--- src/rtl/ledpanel_fb_writer_if.sv ---
// Pixel-stream and bitplane-write buses of the LED panel frame-buffer writer.
// Parameters must match the writer instance they connect to.
interface ledpanel_pix_if #(
    parameter int BITDEPTH_MAX = 8
);
    logic                      valid;
    logic                      ready;
    logic                      sof;
    logic [3*BITDEPTH_MAX-1:0] data;

    modport master (output valid, output sof, output data, input ready);
    modport slave  (input valid, input sof, input data, output ready);
endinterface

interface ledpanel_mem_if #(
    parameter int ADDR_WIDTH = 13,
    parameter int BIT_WIDTH  = 3,
    parameter int DATA_WIDTH = 6
);
    logic                  wr_en;
    logic                  wr_buffer;
    logic [ADDR_WIDTH-1:0] wr_addr;
    logic [BIT_WIDTH-1:0]  wr_bit;
    logic [DATA_WIDTH-1:0] wr_data;
    logic [DATA_WIDTH-1:0] wr_mask;

    modport master (output wr_en, output wr_buffer, output wr_addr, output wr_bit,
                    output wr_data, output wr_mask);
    modport slave  (input wr_en, input wr_buffer, input wr_addr, input wr_bit,
                    input wr_data, input wr_mask);
endinterface

--- src/rtl/ledpanel_fb_writer.sv ---
// Slices RGB pixels into bitplanes and writes them into the non-displayed buffer half.
// Plane 0 written 1 cycle after accept; pix.ready stays low for the bitdepth write cycles.
module ledpanel_fb_writer #(
    parameter int  N_ROWS_MAX       = 64,
    parameter int  N_COLS_MAX       = 256,
    parameter int  BITDEPTH_MAX     = 8,
    localparam int MEM_DEPTH        = N_ROWS_MAX * N_COLS_MAX,
    localparam int R_MEM_ADDR_WIDTH = $clog2(MEM_DEPTH) - 1,
    localparam int R_MEM_DATA_WIDTH = 6
) (
    input  logic          clk,
    input  logic          ctrl_rst_n,
    input  logic          ctrl_en,
    input  logic [31:0]   ctrl_n_rows,
    input  logic [31:0]   ctrl_n_cols,
    input  logic [31:0]   ctrl_bitdepth,
    ledpanel_pix_if.slave pix,
    input  logic          disp_buffer,
    ledpanel_mem_if.master mem,
    output logic          stat_frame_done,
    output logic          stat_overrun,
    output logic          stat_sof_err
);
    localparam int BIT_WIDTH = $clog2(BITDEPTH_MAX);

    typedef enum logic [1:0] {SYNC, ACCEPT, WRITE} state_t;

    state_t                    state;
    logic [3*BITDEPTH_MAX-1:0] pix_q;
    logic                      top_q;
    logic                      ovr_seen;
    logic [31:0]               row;
    logic [31:0]               col;
    logic [31:0]               plane;

    logic [31:0] bd_eff;
    logic [31:0] last_plane;
    logic [31:0] nxt_plane;
    logic [31:0] half;
    logic [31:0] nxt_row;
    logic [31:0] nxt_col;
    logic [31:0] row_off;
    logic [31:0] addr_full;
    logic        nxt_top;
    logic        accept;
    logic        restart;
    logic        start;
    logic        last_pixel;

    // Picks bit (BITDEPTH_MAX - bd + plane) of each colour so plane 0 is the shown LSB.
    function automatic logic [R_MEM_DATA_WIDTH-1:0] lane_word(
        input logic [3*BITDEPTH_MAX-1:0] px,
        input logic [31:0]               plane_idx,
        input logic [31:0]               bd,
        input logic                      top
    );
        logic [BITDEPTH_MAX-1:0] r;
        logic [BITDEPTH_MAX-1:0] g;
        logic [BITDEPTH_MAX-1:0] b;
        logic [31:0]             bi;
        logic [BIT_WIDTH-1:0]    idx;
        logic [2:0]              rgb;
        r   = px[3*BITDEPTH_MAX-1 -: BITDEPTH_MAX];
        g   = px[2*BITDEPTH_MAX-1 -: BITDEPTH_MAX];
        b   = px[BITDEPTH_MAX-1 -: BITDEPTH_MAX];
        bi  = 32'(BITDEPTH_MAX) - bd + plane_idx;
        idx = BIT_WIDTH'(bi);
        rgb = {r[idx], g[idx], b[idx]};
        return top ? {rgb, 3'b000} : {3'b000, rgb};
    endfunction

    always_comb begin
        bd_eff = ctrl_bitdepth;
        if (ctrl_bitdepth == 32'd0) begin
            bd_eff = 32'd1;
        end else if (ctrl_bitdepth > 32'(BITDEPTH_MAX)) begin
            bd_eff = 32'(BITDEPTH_MAX);
        end
        last_plane = bd_eff - 32'd1;
        nxt_plane  = plane + 32'd1;
        half       = ctrl_n_rows >> 1;
        accept     = pix.valid && pix.ready;
        restart    = accept && pix.sof;
        start      = accept && (pix.sof || (state == ACCEPT));
        nxt_row    = pix.sof ? 32'd0 : row;
        nxt_col    = pix.sof ? 32'd0 : col;
        nxt_top    = nxt_row < half;
        row_off    = nxt_top ? nxt_row : (nxt_row - half);
        addr_full  = row_off * ctrl_n_cols + nxt_col;
        last_pixel = (row == ctrl_n_rows - 32'd1) && (col == ctrl_n_cols - 32'd1);
    end

    always_ff @(posedge clk or negedge ctrl_rst_n) begin
        if (!ctrl_rst_n) begin
            state           <= SYNC;
            pix_q           <= '0;
            top_q           <= 1'b0;
            ovr_seen        <= 1'b0;
            row             <= '0;
            col             <= '0;
            plane           <= '0;
            pix.ready       <= 1'b0;
            mem.wr_en       <= 1'b0;
            mem.wr_buffer   <= 1'b0;
            mem.wr_addr     <= '0;
            mem.wr_bit      <= '0;
            mem.wr_data     <= '0;
            mem.wr_mask     <= '0;
            stat_frame_done <= 1'b0;
            stat_overrun    <= 1'b0;
            stat_sof_err    <= 1'b0;
        end else if (!ctrl_en) begin
            // Abort: drop any partial pixel silently and wait for a fresh SOF.
            state           <= SYNC;
            ovr_seen        <= 1'b0;
            pix.ready       <= 1'b0;
            mem.wr_en       <= 1'b0;
            mem.wr_buffer   <= 1'b0;
            mem.wr_addr     <= '0;
            mem.wr_bit      <= '0;
            mem.wr_data     <= '0;
            mem.wr_mask     <= '0;
            stat_frame_done <= 1'b0;
            stat_overrun    <= 1'b0;
            stat_sof_err    <= 1'b0;
        end else begin
            stat_frame_done <= 1'b0;
            stat_overrun    <= 1'b0;
            stat_sof_err    <= 1'b0;

            // Tearing: display swapped onto the half we are filling; report once per frame.
            if ((state != SYNC) && !ovr_seen && !restart && (disp_buffer == mem.wr_buffer)) begin
                stat_overrun <= 1'b1;
                ovr_seen     <= 1'b1;
            end

            case (state)
                SYNC, ACCEPT: begin
                    pix.ready <= 1'b1;
                    if (start) begin
                        pix_q       <= pix.data;
                        row         <= nxt_row;
                        col         <= nxt_col;
                        top_q       <= nxt_top;
                        plane       <= '0;
                        pix.ready   <= 1'b0;
                        mem.wr_en   <= 1'b1;
                        mem.wr_addr <= R_MEM_ADDR_WIDTH'(addr_full);
                        mem.wr_bit  <= '0;
                        mem.wr_data <= lane_word(pix.data, 32'd0, bd_eff, nxt_top);
                        mem.wr_mask <= nxt_top ? 6'b111000 : 6'b000111;
                        state       <= WRITE;
                        if (pix.sof) begin
                            mem.wr_buffer <= ~disp_buffer;
                            ovr_seen      <= 1'b0;
                            if (state == ACCEPT) begin
                                stat_sof_err <= 1'b1;
                            end
                        end
                    end
                end
                WRITE: begin
                    if (plane >= last_plane) begin
                        mem.wr_en   <= 1'b0;
                        mem.wr_addr <= '0;
                        mem.wr_bit  <= '0;
                        mem.wr_data <= '0;
                        mem.wr_mask <= '0;
                        pix.ready   <= 1'b1;
                        if (last_pixel) begin
                            stat_frame_done <= 1'b1;
                            state           <= SYNC;
                        end else begin
                            state <= ACCEPT;
                            if (col == ctrl_n_cols - 32'd1) begin
                                col <= '0;
                                row <= row + 32'd1;
                            end else begin
                                col <= col + 32'd1;
                            end
                        end
                    end else begin
                        plane       <= nxt_plane;
                        mem.wr_bit  <= BIT_WIDTH'(nxt_plane);
                        mem.wr_data <= lane_word(pix_q, nxt_plane, bd_eff, top_q);
                    end
                end
                default: state <= SYNC;
            endcase
        end
    end
endmodule

--- src/flat_wrapper.sv ---
// flat-port wrapper written by rule: the top's interface ports become plain ports
module ledpanel_fb_writer_flat 
#(
    parameter int  N_ROWS_MAX       = 64,
    parameter int  N_COLS_MAX       = 256,
    parameter int  BITDEPTH_MAX     = 8,
    localparam int MEM_DEPTH        = N_ROWS_MAX * N_COLS_MAX,
    localparam int R_MEM_ADDR_WIDTH = $clog2(MEM_DEPTH) - 1,
    localparam int R_MEM_DATA_WIDTH = 6
)
  (clk, ctrl_rst_n, ctrl_en, ctrl_n_rows, ctrl_n_cols, ctrl_bitdepth, disp_buffer, stat_frame_done, stat_overrun, stat_sof_err, pix_valid, pix_sof, pix_data, pix_ready, mem_wr_en, mem_wr_buffer, mem_wr_addr, mem_wr_bit, mem_wr_data, mem_wr_mask);
  ledpanel_pix_if #(.BITDEPTH_MAX(BITDEPTH_MAX)) pix_i ();
  ledpanel_mem_if #(.ADDR_WIDTH((13)), .BIT_WIDTH(3), .DATA_WIDTH(6)) mem_i ();
  input  logic clk;
  input  logic ctrl_rst_n;
  input  logic ctrl_en;
  input  logic [31:0] ctrl_n_rows;
  input  logic [31:0] ctrl_n_cols;
  input  logic [31:0] ctrl_bitdepth;
  input  logic disp_buffer;
  output logic stat_frame_done;
  output logic stat_overrun;
  output logic stat_sof_err;
  input wire logic [$bits(pix_i.valid)-1:0] pix_valid;
  input wire logic [$bits(pix_i.sof)-1:0] pix_sof;
  input wire logic [$bits(pix_i.data)-1:0] pix_data;
  output wire logic [$bits(pix_i.ready)-1:0] pix_ready;
  output wire logic [$bits(mem_i.wr_en)-1:0] mem_wr_en;
  output wire logic [$bits(mem_i.wr_buffer)-1:0] mem_wr_buffer;
  output wire logic [$bits(mem_i.wr_addr)-1:0] mem_wr_addr;
  output wire logic [$bits(mem_i.wr_bit)-1:0] mem_wr_bit;
  output wire logic [$bits(mem_i.wr_data)-1:0] mem_wr_data;
  output wire logic [$bits(mem_i.wr_mask)-1:0] mem_wr_mask;
  assign pix_i.valid = pix_valid;
  assign pix_i.sof = pix_sof;
  assign pix_i.data = pix_data;
  assign pix_ready = pix_i.ready;
  assign mem_wr_en = mem_i.wr_en;
  assign mem_wr_buffer = mem_i.wr_buffer;
  assign mem_wr_addr = mem_i.wr_addr;
  assign mem_wr_bit = mem_i.wr_bit;
  assign mem_wr_data = mem_i.wr_data;
  assign mem_wr_mask = mem_i.wr_mask;
  ledpanel_fb_writer #(.N_ROWS_MAX(N_ROWS_MAX), .N_COLS_MAX(N_COLS_MAX), .BITDEPTH_MAX(BITDEPTH_MAX)) u_core (.clk(clk), .ctrl_rst_n(ctrl_rst_n), .ctrl_en(ctrl_en), .ctrl_n_rows(ctrl_n_rows), .ctrl_n_cols(ctrl_n_cols), .ctrl_bitdepth(ctrl_bitdepth), .pix(pix_i), .disp_buffer(disp_buffer), .mem(mem_i), .stat_frame_done(stat_frame_done), .stat_overrun(stat_overrun), .stat_sof_err(stat_sof_err));
endmodule
--- config.mk ---
export PLATFORM = asap7
export DESIGN_NAME = ledpanel_fb_writer_flat
export DESIGN_NICKNAME = d
export VERILOG_FILES = /design/src/rtl/ledpanel_fb_writer_if.sv /design/src/rtl/ledpanel_fb_writer.sv /design/src/flat_wrapper.sv
export SDC_FILE = /design/constraint.sdc
export NUM_CORES = 1
export LEC_CHECK = 0
export ABC_AREA = 1
export ABC_CLOCK_PERIOD_IN_PS = 1730
export BUFFER_PORTS_ARGS = -buffer_cell BUFx2_ASAP7_75t_R
export CAP_MARGIN = 20
export CORE_UTILIZATION = 63
export CORNER = TC
export CTS_BUF_LIST = BUFx2_ASAP7_75t_R
export DETAILED_ROUTE_END_ITERATION = 10
export GPL_ROUTABILITY_DRIVEN = 0
export PLACE_DENSITY = 0.94
export SYNTH_ARGS = -nofsm -noshare
export SYNTH_HDL_FRONTEND = slang
export SYNTH_SLANG_ARGS = --single-unit
--- constraint.sdc ---
# times in ps, capacitances in fF
create_clock -name clk -period 1730 [get_ports clk]
set_clock_uncertainty 20 [all_clocks]
set_input_delay 432.5 -clock clk [delete_from_list [all_inputs] [get_ports clk]]
set_output_delay 432.5 -clock clk [all_outputs]
set_load 2 [all_outputs]
After elaboration in Yosys (flattened, before gate mapping)

Cells that the tools add are included.

Mux-type cells: 82
Reductions and logical operators: 24
Equal/unequal tests: 16
$mul: 1
Magnitude comparators: 5
Bitwise logic cells: 1
Add/subtract/negate cells: 10

Operators with widths:

| kind                  | number |
|---|---|
| $mux 32               | 15 |
| $pmux 32 s2           | 3 |
| $add 32x1->32 const B | 3 |
| $sub 32x1->32 const B | 3 |
| $eq 32x32->1          | 2 |
| $mux 6                | 9 |
| $mux 13               | 3 |
| $mux 1                | 33 |
| $ge 32x32->1          | 1 |
| $gt 32x4->1 const B   | 1 |
| $logic_not 32->1      | 1 |
| $lt 32x31->1          | 1 |
| $mul 32x32->13        | 1 |
| $sub 32x31->32        | 1 |
| $pmux 13 s2           | 1 |
| $pmux 6 s2            | 2 |
| $bmux 1 s3            | 6 |
| $add 13x13->13        | 1 |
| $ne 2x1->1 const B    | 6 |
| $mux 3                | 3 |
| $reduce_and 3->1      | 3 |
| $lt 3x4->1 const B    | 2 |
| $logic_and 1x1->1     | 7 |
| $mux 2                | 3 |
| other kinds (21)      | 28 |

Output and inout bits: 34
Input port bits: 126
Register bits after elaboration: 158

Depth between registers and ports, before layout

Gate-level depths: netlist of the first run.

Depth in word-level cells: 11
Mapped depth: 46
Mapped depth without buffers: 42

Least setup slack after synthesis of the first run

No wires, ideal clock.

Path type: input to register
From: input pix_sof
To: register u_core.mem.wr_addr[12] (netlist name)
Library setup time: 23.3 ps
Stages: 46
Arrival time: 1580.8 ps
Path slack: 105.9 ps
Required time: 1686.7 ps
Path through: BUFx6f BUFx6f BUFx6f BUFx2 BUFx2 OA21x2 FAx1 MAJx2 AO21x1 AOI21x1 NOR2x1 OAI21x1 NOR2x1 INVx1 AOI21x1 NOR2x2 INVx4 BUFx6f [10 not listed] FAx1 INVx1 FAx1 NOR2x1 INVx1 OA211x2 AO21x1 OR3x1 NAND2x1 NAND2x1 AOI22x1 XNOR2x2 INVx1 NAND3x1 NAND2x1 XOR2x2 AND2x2 OAI21x1

Cells in the longest elaborated chain, start to end: 8
Elaborated cells between the ends (all ways): 14
Classes of those cells: 2 x add/sub; 1 x mul; 1 x order compare; 1 x eq/ne; 6 x mux; 3 x reduce/logical

Ends and longest elaborated chain:

| element                                        | RTL line                                           | text |
|---|---|---|
| from (decl)                                    | flat_wrapper.sv:25                                 | `input wire logic [$bits(pix_i.sof)-1:0] pix_sof;` |
| $mux 32                                        | ledpanel_fb_writer.sv:85                           | `nxt_row = pix.sof ? 32'd0 : row;` |
| $sub 32x31->32 or $lt 32x31->1 (tied branches) | ledpanel_fb_writer.sv:88, ledpanel_fb_writer.sv:87 |  |
| $mux 32                                        | ledpanel_fb_writer.sv:88                           | `row_off = nxt_top ? nxt_row : (nxt_row - half);` |
| $mul 32x32->13                                 | ledpanel_fb_writer.sv:89                           | `addr_full = row_off * ctrl_n_cols + nxt_col;` |
| $add 13x13->13                                 | ledpanel_fb_writer.sv:89                           |  |
| $mux 13                                        | ledpanel_fb_writer.sv:140                          | `if (start) begin` |
| $pmux 13 s2                                    | ledpanel_fb_writer.sv:137                          | `case (state)` |
| $mux 13                                        | ledpanel_fb_writer.sv:112                          | `end else if (!ctrl_en) begin` |

Parallel ways exist; a longest one is shown, timed or not. The select of a mux whose other input is x is not followed.
A chain may end at the register's enable or synchronous reset.

Worst setup path in the final report of the first run

From: input pix_sof
To: register u_core.mem.wr_addr[12] (netlist name)

Cells in the longest elaborated chain, start to end: 8
Elaborated cells between the ends (all ways): 14
Classes of those cells: 2 x add/sub; 1 x mul; 1 x order compare; 1 x eq/ne; 6 x mux; 3 x reduce/logical

Ends and longest elaborated chain:

| element                                        | RTL line |
|---|---|
| $mux 32                                        | ledpanel_fb_writer.sv:85 |
| $sub 32x31->32 or $lt 32x31->1 (tied branches) | ledpanel_fb_writer.sv:88, ledpanel_fb_writer.sv:87 |
| $mux 32                                        | ledpanel_fb_writer.sv:88 |
| $mul 32x32->13                                 | ledpanel_fb_writer.sv:89 |
| $add 13x13->13                                 | ledpanel_fb_writer.sv:89 |
| $mux 13                                        | ledpanel_fb_writer.sv:140 |
| $pmux 13 s2                                    | ledpanel_fb_writer.sv:137 |
| $mux 13                                        | ledpanel_fb_writer.sv:112 |

Parallel ways exist; a longest one is shown, timed or not. The select of a mux whose other input is x is not followed.

==> results of run 1 <==
cell families (layout without fill, tap and decap cells):
group	after synthesis	in the layout	synth area share (%)
AOI/OAI and AO/OA	378	378	15.66
other	1	154	0.01699
adders and majority gates	57	57	4.435
DFF	154	154	22.68
and+or+nand+nor	924	924	36.21
xor gates and xnor gates	195	195	12.16
buffers and inverters	430	551	8.836
power groups by stage:
stage               clock [mW]  combinational (mW)  sequential, mW
floorplan                    0               0.106          0.0974
global placement             0               0.117           0.102
detailed placement           0               0.119           0.103
CTS                     0.0627               0.120           0.100
global route            0.0661               0.126           0.101
finish                  0.0624               0.120           0.100
flip-flops by register name, summed over array words and instances, names as in the netlist, 2 cells and up:
register and cells:
u_core.row 32, u_core.state 2, u_core.plane 32, u_core.mem.wr_data 6
u_core.pix_q 24, u_core.mem.wr_addr 13, u_core.mem.wr_mask 2, u_core.mem.wr_bit 3
u_core.col 32
synthesized netlist by cell type, types with 12 or more instances:
| cell | instances | area, sq um |
|---|---|---|
| NAND3x2 | 15 | 4.374 |
| NOR2x1 | 279 | 24.41 |
| AND4x1 | 21 | 2.143 |
| FAx1 | 54 | 11.02 |
| AO21x1 | 142 | 12.42 |
| DFFASRHQNx1 | 154 | 58.38 |
| OAI21x1 | 96 | 11.20 |
| NAND3x1 | 36 | 5.774 |
| BUFx2 | 55 | 4.010 |
| XOR2x2 | 154 | 24.70 |
| AND2x2 | 89 | 7.786 |
| NOR3x2 | 14 | 4.082 |
| NAND2x1 | 269 | 23.53 |
| INVx1 | 339 | 14.83 |
| NOR3x1 | 17 | 2.726 |
| AND3x1 | 95 | 8.311 |
| AOI21x1 | 55 | 6.415 |
| OA21x2 | 32 | 3.266 |
| OR3x1 | 36 | 3.149 |
| AO32x1 | 21 | 2.449 |
| XNOR2x2 | 39 | 6.255 |
| NAND2x2 | 24 | 3.499 |
| BUFx6f | 12 | 1.750 |
cell type report:
cell class | instances | area [sq um] | area share [%]
Inverter | 350 | 15.62 | 5.614
Tap cell | 148 | 4.316 | 1.551
Tie cell | 154 | 6.736 | 2.422
Timing Repair Buffer | 169 | 12.61 | 4.534
Clock inverter | 15 | 3.033 | 1.090
Sequential cell | 154 | 58.38 | 20.99
Multi-Input combinational cell | 1554 | 176.2 | 63.36
Clock buffer | 17 | 1.239 | 0.4455
stage by stage:
stage | hold WS [ps] | cells | area, sq um
floorplan | 33.96 | 2292 | 264.1
global placement | 38.12 | 2529 | 273.9
detailed placement | 38.19 | 2529 | 273.9
CTS | 36.63 | 2561 | 278.2
global route | 38.25 | 2561 | 278.2
finish | 36.03 | 2561 | 278.2
how the worst max path moves through the flow:
| stage | from | to | cells after the start |
|---|---|---|---|
| 5_1_grt | pix_sof | u_core.mem.wr_addr[12]$_DFFE_PN0P_ | 43 |
| 4_1_cts | pix_sof | u_core.mem.wr_addr[12]$_DFFE_PN0P_ | 43 |
| 2_1_floorplan | pix_sof | u_core.mem.wr_addr[12]$_DFFE_PN0P_ | 46 |
| 6_report | pix_sof | u_core.mem.wr_addr[12]$_DFFE_PN0P_ | 43 |
| 3_5_place_dp | pix_sof | u_core.mem.wr_addr[12]$_DFFE_PN0P_ | 43 |
| 3_3_place_gp | pix_sof | u_core.mem.wr_addr[12]$_DFFE_PN0P_ | 42 |
metal layers:
metal / part of all wire (%) / wire (microns) / vias to the layer above
M7: 0 / 0 / -
M6: 0 / 0 / 0
M5: 2.1 / 113 / 0
M4: 14 / 743 / 109
M3: 54 / 2885 / 1384
M2: 30 / 1596 / 10128
M1: - / - / 6983
critical path, delay by kind of cell:
| kind | cells | cell delay, ps |
|---|---|---|
| compound gates | 7 | 151 |
| simple gates | 17 | 419 |
| buf+inv | 11 | 280 |
| fa+ha+maj | 5 | 253 |
| xor+xnor | 3 | 112 |
==> results.sh, run 1 <==
export IMPL_worstReg2RegStart="u_core.row[1]$_DFFE_PN0P_"
export IMPL_critPathMaxFanout=30
export IMPL_grt_m4_usage_pct=3.192
export IMPL_r2r_slack_ps=431
export IMPL_drv_cap=0
export IMPL_final_max_slew_viol_count=0
export IMPL_hpwl_microns=4386
export IMPL_ant_nets=0
export IMPL_path_class="input pin to register"
export IMPL_htreeDepth=4
export IMPL_required_ps=1780
export IMPL_setup_tns_ps=0
export IMPL_gr_total_overflow=0
export IMPL_dieArea_sq_um=493.4
export IMPL_fin_crit_ps=1619
export IMPL_boundaryPins=160
export IMPL_drive_gt1_share_pct=24.87
export IMPL_fp_dieW_microns=22.21
export IMPL_core_area_sq_um=402.4
export IMPL_r2r_worst_path_cells=41
export IMPL_ys_async_sr_fraction_pct=100.0
export IMPL_postCtsHoldBufs=0
export IMPL_clock_power_share_pct=22.1
export IMPL_fin_ws_ps=111.1
export IMPL_place_ws_ps=34.49
export IMPL_wl_per_cell_microns=2.084
export IMPL_leakagePower_nw=217.3
export IMPL_grtUsageTotal_pct=13.37
export IMPL_cp_slowest_cell="FAx1"
export IMPL_finalCritPeriodShare_pct=93.58
export IMPL_min_from="u_core.mem.wr_addr[7]$_DFFE_PN0P_"
export IMPL_clk_path_buf_depth=2
export IMPL_p_switching_mw=0.1288
export IMPL_syn_area_sq_um=257.4
export IMPL_r2r_end="u_core.mem.wr_addr[12]$_DFFE_PN0P_"
export IMPL_totalPowerFinal_mw=0.2829
export IMPL_io_buffer_count=159
export IMPL_rows=74
export IMPL_yosys_warnings=1
export IMPL_grt_first_pass_wirelength_microns=8615
export IMPL_worstSkewPairLatency_ps=95
export IMPL_synthFlopType="DFFASRHQNx1"
export IMPL_synth_cell_types=46
export IMPL_vdd_ir_drop_worst_mv=0.5986
export IMPL_p_sw_share_pct=45.54
export IMPL_fmax_mhz=617.7
export IMPL_cts_made_buffers=17
export IMPL_cpPeakStageDelay_ps=72
export IMPL_layout_commonest_cell="INVx1"
export IMPL_post_cts_resized=0
export IMPL_grt_pass1_vias=17953
export IMPL_whs_endpoint="u_core.mem.wr_addr[7]$_DFFE_PN0P_"
export IMPL_status="finished, final reports clean"
export IMPL_clk_pin_slew_ps=49
export IMPL_vias=18604
export IMPL_ys_seq_area_share_pct=22.68
export IMPL_grt_max_degree=93
export IMPL_start_util_pct=63.96
export IMPL_first_pass_iters=6
export IMPL_power_frac_comb_pct=42.5
export IMPL_cts_tree="done"
export IMPL_vias_per_cell=7.264
export IMPL_pwr_share_seq_pct=35.4
export IMPL_root_buffer="BUFx2"
export IMPL_fillers=1782
export IMPL_m3_usage_pct=30.36
export IMPL_power_density_nw_per_um2=1017
export IMPL_worst_pin_slew_ps=268.1
export IMPL_final_cell_mix="INVx1, NOR2x1, NAND2x1"
export IMPL_setup_violations_final=0
export IMPL_syn_to_final_growth_pct=8.066
export IMPL_hold_path_depth=1
export IMPL_fin_util_pct=69.12
export IMPL_nets=2580
export IMPL_avgSynthCellArea_sq_um=0.1203
export IMPL_drc_errors=0
export IMPL_cts_sinks=154
export IMPL_wl_microns=5338
export IMPL_arrival_ps=1669
export IMPL_use_m2_pct=28.71
export IMPL_p_int_mw=0.1539
export IMPL_cp_end_kind="register"
export IMPL_cts_setup_buffers=0
export IMPL_die_y_microns=22.21
export IMPL_synth_seq_cells=154
export IMPL_drtIter0Drc=359
export IMPL_synth_cells=2139
export IMPL_rsz0062_at_grt="no"
export IMPL_start_kind="input pin"
export IMPL_hold_class="register to register"
export IMPL_hold_violations=0
export IMPL_diodes=0
export IMPL_busiest_layer="M3"
export IMPL_maxSlewHeadroom_pct=16.22
Power figures use the tool's default switching activity.
==> run 2, diff against run 1 <==
--- a/config.mk
+++ b/config.mk
@@ -6,15 +6,15 @@
 export NUM_CORES = 1
 export LEC_CHECK = 0
 export ABC_AREA = 1
-export ABC_CLOCK_PERIOD_IN_PS = 1730
+export ABC_CLOCK_PERIOD_IN_PS = 1480
 export BUFFER_PORTS_ARGS = -buffer_cell BUFx2_ASAP7_75t_R
 export CAP_MARGIN = 20
-export CORE_UTILIZATION = 63
+export CORE_UTILIZATION = 57
 export CORNER = TC
 export CTS_BUF_LIST = BUFx2_ASAP7_75t_R
 export DETAILED_ROUTE_END_ITERATION = 10
 export GPL_ROUTABILITY_DRIVEN = 0
-export PLACE_DENSITY = 0.94
+export PLACE_DENSITY = 0.9
 export SYNTH_ARGS = -nofsm -noshare
 export SYNTH_HDL_FRONTEND = slang
 export SYNTH_SLANG_ARGS = --single-unit
==> constraint.sdc (replaced) <==
# times in ps, capacitances in fF
create_clock -name clk -period 1480 [get_ports clk]
set_clock_uncertainty 20 [all_clocks]
set_input_delay 370 -clock clk [delete_from_list [all_inputs] [get_ports clk]]
set_output_delay 370 -clock clk [all_outputs]
set_load 2 [all_outputs]
==> results.sh, run 2 (synthesis results as in run 1) <==
export IMPL_status="finished, final reports clean"
export IMPL_gr_total_overflow=0
export IMPL_boundaryPins=160
export IMPL_multi_input_area_sq_um=176.5
export IMPL_cts_sinks=154
export IMPL_finalCritPeriodShare_pct=95.79
export IMPL_drv_cap=0
export IMPL_vdd_ir_drop_worst_mv=0.7329
export IMPL_cpPeakStageDelay_ps=72
export IMPL_seq_area_sq_um=58.38
export IMPL_layout_commonest_cell="INVx1"
export IMPL_cp_slowest_cell="FAx1"
export IMPL_r2r_worst_path_cells=41
export IMPL_arrival_ps=1469
export IMPL_vias=18559
export IMPL_start_kind="input pin"
export IMPL_io_buffer_count=159
export IMPL_fmax_mhz=705.4
export IMPL_clk_pin_slew_ps=47
export IMPL_power_density_nw_per_um2=1186
export IMPL_grt_max_degree=87
export IMPL_grt_first_pass_wirelength_microns=8569
export IMPL_worstSkewPairLatency_ps=97
export IMPL_drive_gt1_share_pct=25.30
export IMPL_ant_nets=0
export IMPL_fin_util_pct=62.45
export IMPL_wl_m3_microns=2825
export IMPL_first_pass_iters=6
export IMPL_min_from="u_core.mem.wr_addr[4]$_DFFE_PN0P_"
export IMPL_clk_path_buf_depth=2
export IMPL_fillers=2108
export IMPL_wl_m2_microns=1665
export IMPL_vias_per_cell=7.207
export IMPL_required_ps=1531
export IMPL_grtUsageTotal_pct=12.06
export IMPL_nets=2587
export IMPL_wl_per_cell_microns=2.057
export IMPL_instances_no_fill=2575
export IMPL_cts_tree="done"
export IMPL_rows=78
export IMPL_r2r_end="u_core.mem.wr_addr[12]$_DFFE_PN0P_"
export IMPL_postCtsHoldBufs=0
export IMPL_crit_start="pix_sof"
export IMPL_hold_slack_ps=36.91
export IMPL_dieArea_sq_um=540.6
export IMPL_wl_microns=5296
export IMPL_htreeDepth=4
export IMPL_cp_common_cell="INVx1"
export IMPL_hold_class="register to register"
export IMPL_leakagePower_nw=219.1
export IMPL_hold_violations=0
export IMPL_setup_tns_ps=0
export IMPL_root_buffer="BUFx2"
export IMPL_drc_errors=0
export IMPL_r2r_slack_ps=290
export IMPL_hpwl_microns=4352
export IMPL_maxSlewHeadroom_pct=19.28
export IMPL_worstReg2RegStart="u_core.row[1]$_DFFE_PN0P_"
export IMPL_cp_end_kind="register"
export IMPL_worst_pin_slew_ps=258.3
export IMPL_dp_cells=2544
export IMPL_final_cell_mix="INVx1, NOR2x1, NAND2x1"
export IMPL_final_max_slew_viol_count=0
export IMPL_path_class="input pin to register"
export IMPL_rsz0062_at_grt="no"
export IMPL_fp_dieW_microns=23.25
export IMPL_largestRegisters="u_core.col x32, u_core.plane x32, u_core.row x32"
export IMPL_critPathMaxFanout=30
export IMPL_fin_crit_ps=1418
export IMPL_cts_setup_buffers=0
export IMPL_m4_length_microns=669
export IMPL_endpoint="u_core.mem.wr_addr[12]$_DFFE_PN0P_"
export IMPL_drtIter0Drc=398
export IMPL_cts_made_buffers=17
export IMPL_diodes=0
export IMPL_core_area_sq_um=446.9
export IMPL_die_y_microns=23.25
export IMPL_post_cts_resized=0
export IMPL_grt_pass1_vias=17795
export IMPL_setup_violations_final=0
export IMPL_syn_to_final_growth_pct=8.434
export IMPL_start_util_pct=57.59
-- run 2: cell count changes in the layout (fill, tap and decap cells not counted), sizes merged --
cell / change
BUF: +7
CKINVDC: -1
-- run 2: layer usage --
layer,vias up,GRT usage (%),share of wire [%]
M1,6995,-,-
M2,10129,26.40,31
M3,1321,26.70,53
M4,114,2.683,13
M5,0,2.589,2.6
M6,0,0,0
M7,-,0,0
-- run 2: critical path, delay by kind of cell --
family | cells | cell delay [ps]
buffers and inverters | 10 | 203
AO/OA/AOI/OAI | 8 | 193
adder cells (fa/ha/maj) | 4 | 192
XOR/XNOR | 4 | 139
AND/OR/NAND/NOR | 17 | 359
-- run 2: how the worst min path moves through the flow --
stage | endpoint | slack (ps) | depth (start not counted)
floorplan | u_core.mem.wr_addr[7]$_DFFE_PN0P_ | 34 | 1
finish | u_core.mem.wr_addr[4]$_DFFE_PN0P_ | 37 | 1
global route | u_core.plane[19]$_DFFE_PN0P_ | 39 | 1
detailed placement | u_core.plane[12]$_DFFE_PN0P_ | 39 | 1
CTS | u_core.plane[12]$_DFFE_PN0P_ | 37 | 1
global placement | u_core.plane[9]$_DFFE_PN0P_ | 38 | 1
-- run 2: cell type report --
type / instances / share of cell area (%)
multi-input cells: 1554 / 63.23
clock buffers: 17 / 0.4440
clock inverters: 14 / 1.024
well taps: 156 / 1.630
flip-flops and latches: 154 / 20.92
tie cells: 154 / 2.413
repair buffers: 176 / 4.738
inverters: 350 / 5.605
-- run 2: power breakdown --
| part | internal (mW) | switching [mW] | leakage (nW) |
|---|---|---|---|
| Clock | 0.0187 | 0.0544 | 3.19 |
| Sequential | 0.100 | 0.0170 | 23.0 |
| Combinational | 0.0615 | 0.0790 | 193 |
| Total | 0.180 | 0.151 | 219 |
-- run 2: per-stage QoR --
stage	setup WS (ps)	power, mW	area [sq um]
after global routing	16.44	0.3423	279.1
after detailed placement	-34.34	0.2600	275.0
after CTS	64.99	0.3310	279.1
after global placement	-9.695	0.2569	275.0
after floorplan	-14.25	0.2390	265.4
final	62.31	0.3310	279.1
==> run 3, diff against run 2 <==
--- a/config.mk
+++ b/config.mk
@@ -6,7 +6,7 @@
 export NUM_CORES = 1
 export LEC_CHECK = 0
 export ABC_AREA = 1
-export ABC_CLOCK_PERIOD_IN_PS = 1480
+export ABC_CLOCK_PERIOD_IN_PS = 1140
 export BUFFER_PORTS_ARGS = -buffer_cell BUFx2_ASAP7_75t_R
 export CAP_MARGIN = 20
 export CORE_UTILIZATION = 57
==> constraint.sdc (replaced) <==
# times in ps, capacitances in fF
create_clock -name clk -period 1140 [get_ports clk]
set_clock_uncertainty 20 [all_clocks]
set_input_delay 285 -clock clk [delete_from_list [all_inputs] [get_ports clk]]
set_output_delay 285 -clock clk [all_outputs]
set_load 2 [all_outputs]
==> results.sh, run 3 (synthesis results as in run 1) <==
export IMPL_drive_gt1_share_pct=31.75
export IMPL_grtUsageTotal_pct=12.70
export IMPL_clk_path_buf_depth=2
export IMPL_drtIter0Drc=390
export IMPL_first_pass_iters=4
export IMPL_whs_endpoint="u_core.mem.wr_addr[5]$_DFFE_PN0P_"
export IMPL_cp_common_cell="FAx1"
export IMPL_wl_microns=5670
export IMPL_worstSkewPairLatency_ps=93
export IMPL_arrival_ps=1302
export IMPL_start_util_pct=57.59
export IMPL_postCtsHoldBufs=0
export IMPL_diodes=0
export IMPL_rsz0062_at_grt="yes"
export IMPL_critPathMaxFanout=7
export IMPL_r2r_end="u_core.mem.wr_addr[12]$_DFFE_PN0P_"
export IMPL_vias=19580
export IMPL_grt_max_degree=125
export IMPL_leakagePower_nw=258.1
export IMPL_ant_nets=0
export IMPL_status="finished, violations left"
export IMPL_required_ps=1190
export IMPL_hold_class="register to register"
export IMPL_r2r_slack_ps=-3
export IMPL_clk_pin_slew_ps=42
export IMPL_violations="max-slew violations, negative setup slack"
export IMPL_grt_first_pass_wirelength_microns=9004
export IMPL_final_max_slew_viol_count=13
export IMPL_fin_ws_ps=-111.8
export IMPL_hold_path_depth=1
export IMPL_cp_slowest_cell="FAx1"
export IMPL_wl_per_cell_microns=2.037
export IMPL_worstReg2RegStart="u_core.row[1]$_DFFE_PN0P_"
export IMPL_cts_tree="done"
export IMPL_io_buffer_count=159
export IMPL_nets=2794
export IMPL_hold_slack_ps=35.32
export IMPL_gr_total_overflow=0
export IMPL_cts_sinks=154
export IMPL_syn_to_final_growth_pct=15.71
export IMPL_rows=78
export IMPL_vdd_ir_drop_worst_mv=1.192
export IMPL_finalCritPeriodShare_pct=109.8
export IMPL_htreeDepth=4
export IMPL_power_density_nw_per_um2=1469
export IMPL_hpwl_microns=4653
export IMPL_layout_commonest_cell="INVx1"
export IMPL_maxSlewHeadroom_pct=-2.763
export IMPL_fin_crit_ps=1252
export IMPL_core_area_sq_um=446.9
export IMPL_cp_end_kind="register"
export IMPL_path_class="input pin to register"
export IMPL_dieArea_sq_um=540.6
export IMPL_drv_cap=0
export IMPL_cpPeakStageDelay_ps=61
export IMPL_vias_per_cell=7.036
export IMPL_final_cell_mix="INVx1, NOR2x1, NAND2x1"
export IMPL_min_from="u_core.mem.wr_addr[5]$_DFFE_PN0P_"
export IMPL_worst_pin_slew_ps=328.8
export IMPL_cts_made_buffers=17
export IMPL_root_buffer="BUFx2"
export IMPL_start_kind="input pin"
export IMPL_hold_violations=0
export IMPL_setup_violations_final=3
export IMPL_multi_input_area_sq_um=177.2
export IMPL_die_y_microns=23.25
export IMPL_seq_area_sq_um=58.38
export IMPL_fmax_mhz=798.8
export IMPL_r2r_worst_path_cells=39
export IMPL_setup_tns_ps=-155.2
export IMPL_boundaryPins=160
export IMPL_largestRegisters="u_core.col x32, u_core.plane x32, u_core.row x32"
export IMPL_drc_errors=0
export IMPL_fp_dieW_microns=23.25
export IMPL_fillers=1969
export IMPL_grt_pass1_vias=18752
==> run 3: stage by stage <==
stage	power, mW	setup slack, ps	cells	cell area [sq um]	util (%)
finish	0.4376	-111.8	2783	297.9	66.64
global route	0.4519	-141.3	2783	297.9	66.64
CTS	0.4361	-99.47	2779	297.1	66.47
detailed placement	0.3503	-211.5	2733	291.8	65.29
global placement	0.3458	-187.2	2733	291.8	65.29
floorplan	0.3103	-268.6	2292	265.6	-
==> run 3: how the worst max path moves through the flow <==
stage / slack (ps) / to / from
floorplan: -269 / u_core.mem.wr_addr[12]$_DFFE_PN0P_ / pix_sof
global placement: -187 / u_core.mem.wr_addr[12]$_DFFE_PN0P_ / pix_sof
detailed placement: -211 / u_core.mem.wr_addr[12]$_DFFE_PN0P_ / pix_sof
CTS: -99 / u_core.mem.wr_addr[12]$_DFFE_PN0P_ / pix_sof
global route: -141 / u_core.mem.wr_addr[12]$_DFFE_PN0P_ / pix_sof
finish: -112 / u_core.mem.wr_addr[12]$_DFFE_PN0P_ / pix_sof
==> run 3: per-layer routing <==
| layer | wire length [microns] | GRT usage, % |
|---|---|---|
| M2 | 1703 | 26.78 |
| M3 | 3106 | 28.94 |
| M4 | 704 | 2.842 |
| M5 | 155 | 2.746 |
| M6 | 0 | 0 |
| M7 | 0 | 0 |
==> run 3: area by class of cell <==
cell class                 instances  area share [%]
inverter                         350           5.360
tie                              154           2.261
multi-input combinational       1554           59.49
timing repair buffer             383           10.75
clock inverter                    13          0.5384
sequential                       154           19.60
tap                              156           1.527
clock buffer                      19          0.4650
==> run 3: critical path: cells and delay by family <==
kind | cells | cell delay (ps)
simple gates | 14 | 284
compound gates | 5 | 89
xor+xnor | 2 | 71
buf+inv | 11 | 219
fa+ha+maj | 8 | 346
==> run 3: power breakdown <==
| group | switching (mW) | total [mW] | internal (mW) |
|---|---|---|---|
| Clock | 0.0644 | 0.0874 | 0.0229 |
| Combinational | 0.107 | 0.199 | 0.0911 |
| Sequential | 0.0216 | 0.152 | 0.130 |
| Total | 0.193 | 0.438 | 0.244 |
==> run 3: repair_timing <==
action / CTS / global route
gates resized for setup: 23 / 6
setup buffers: 14 / 4
pin swaps: 43 / 25
setup endpoints to repair: 3 / 4
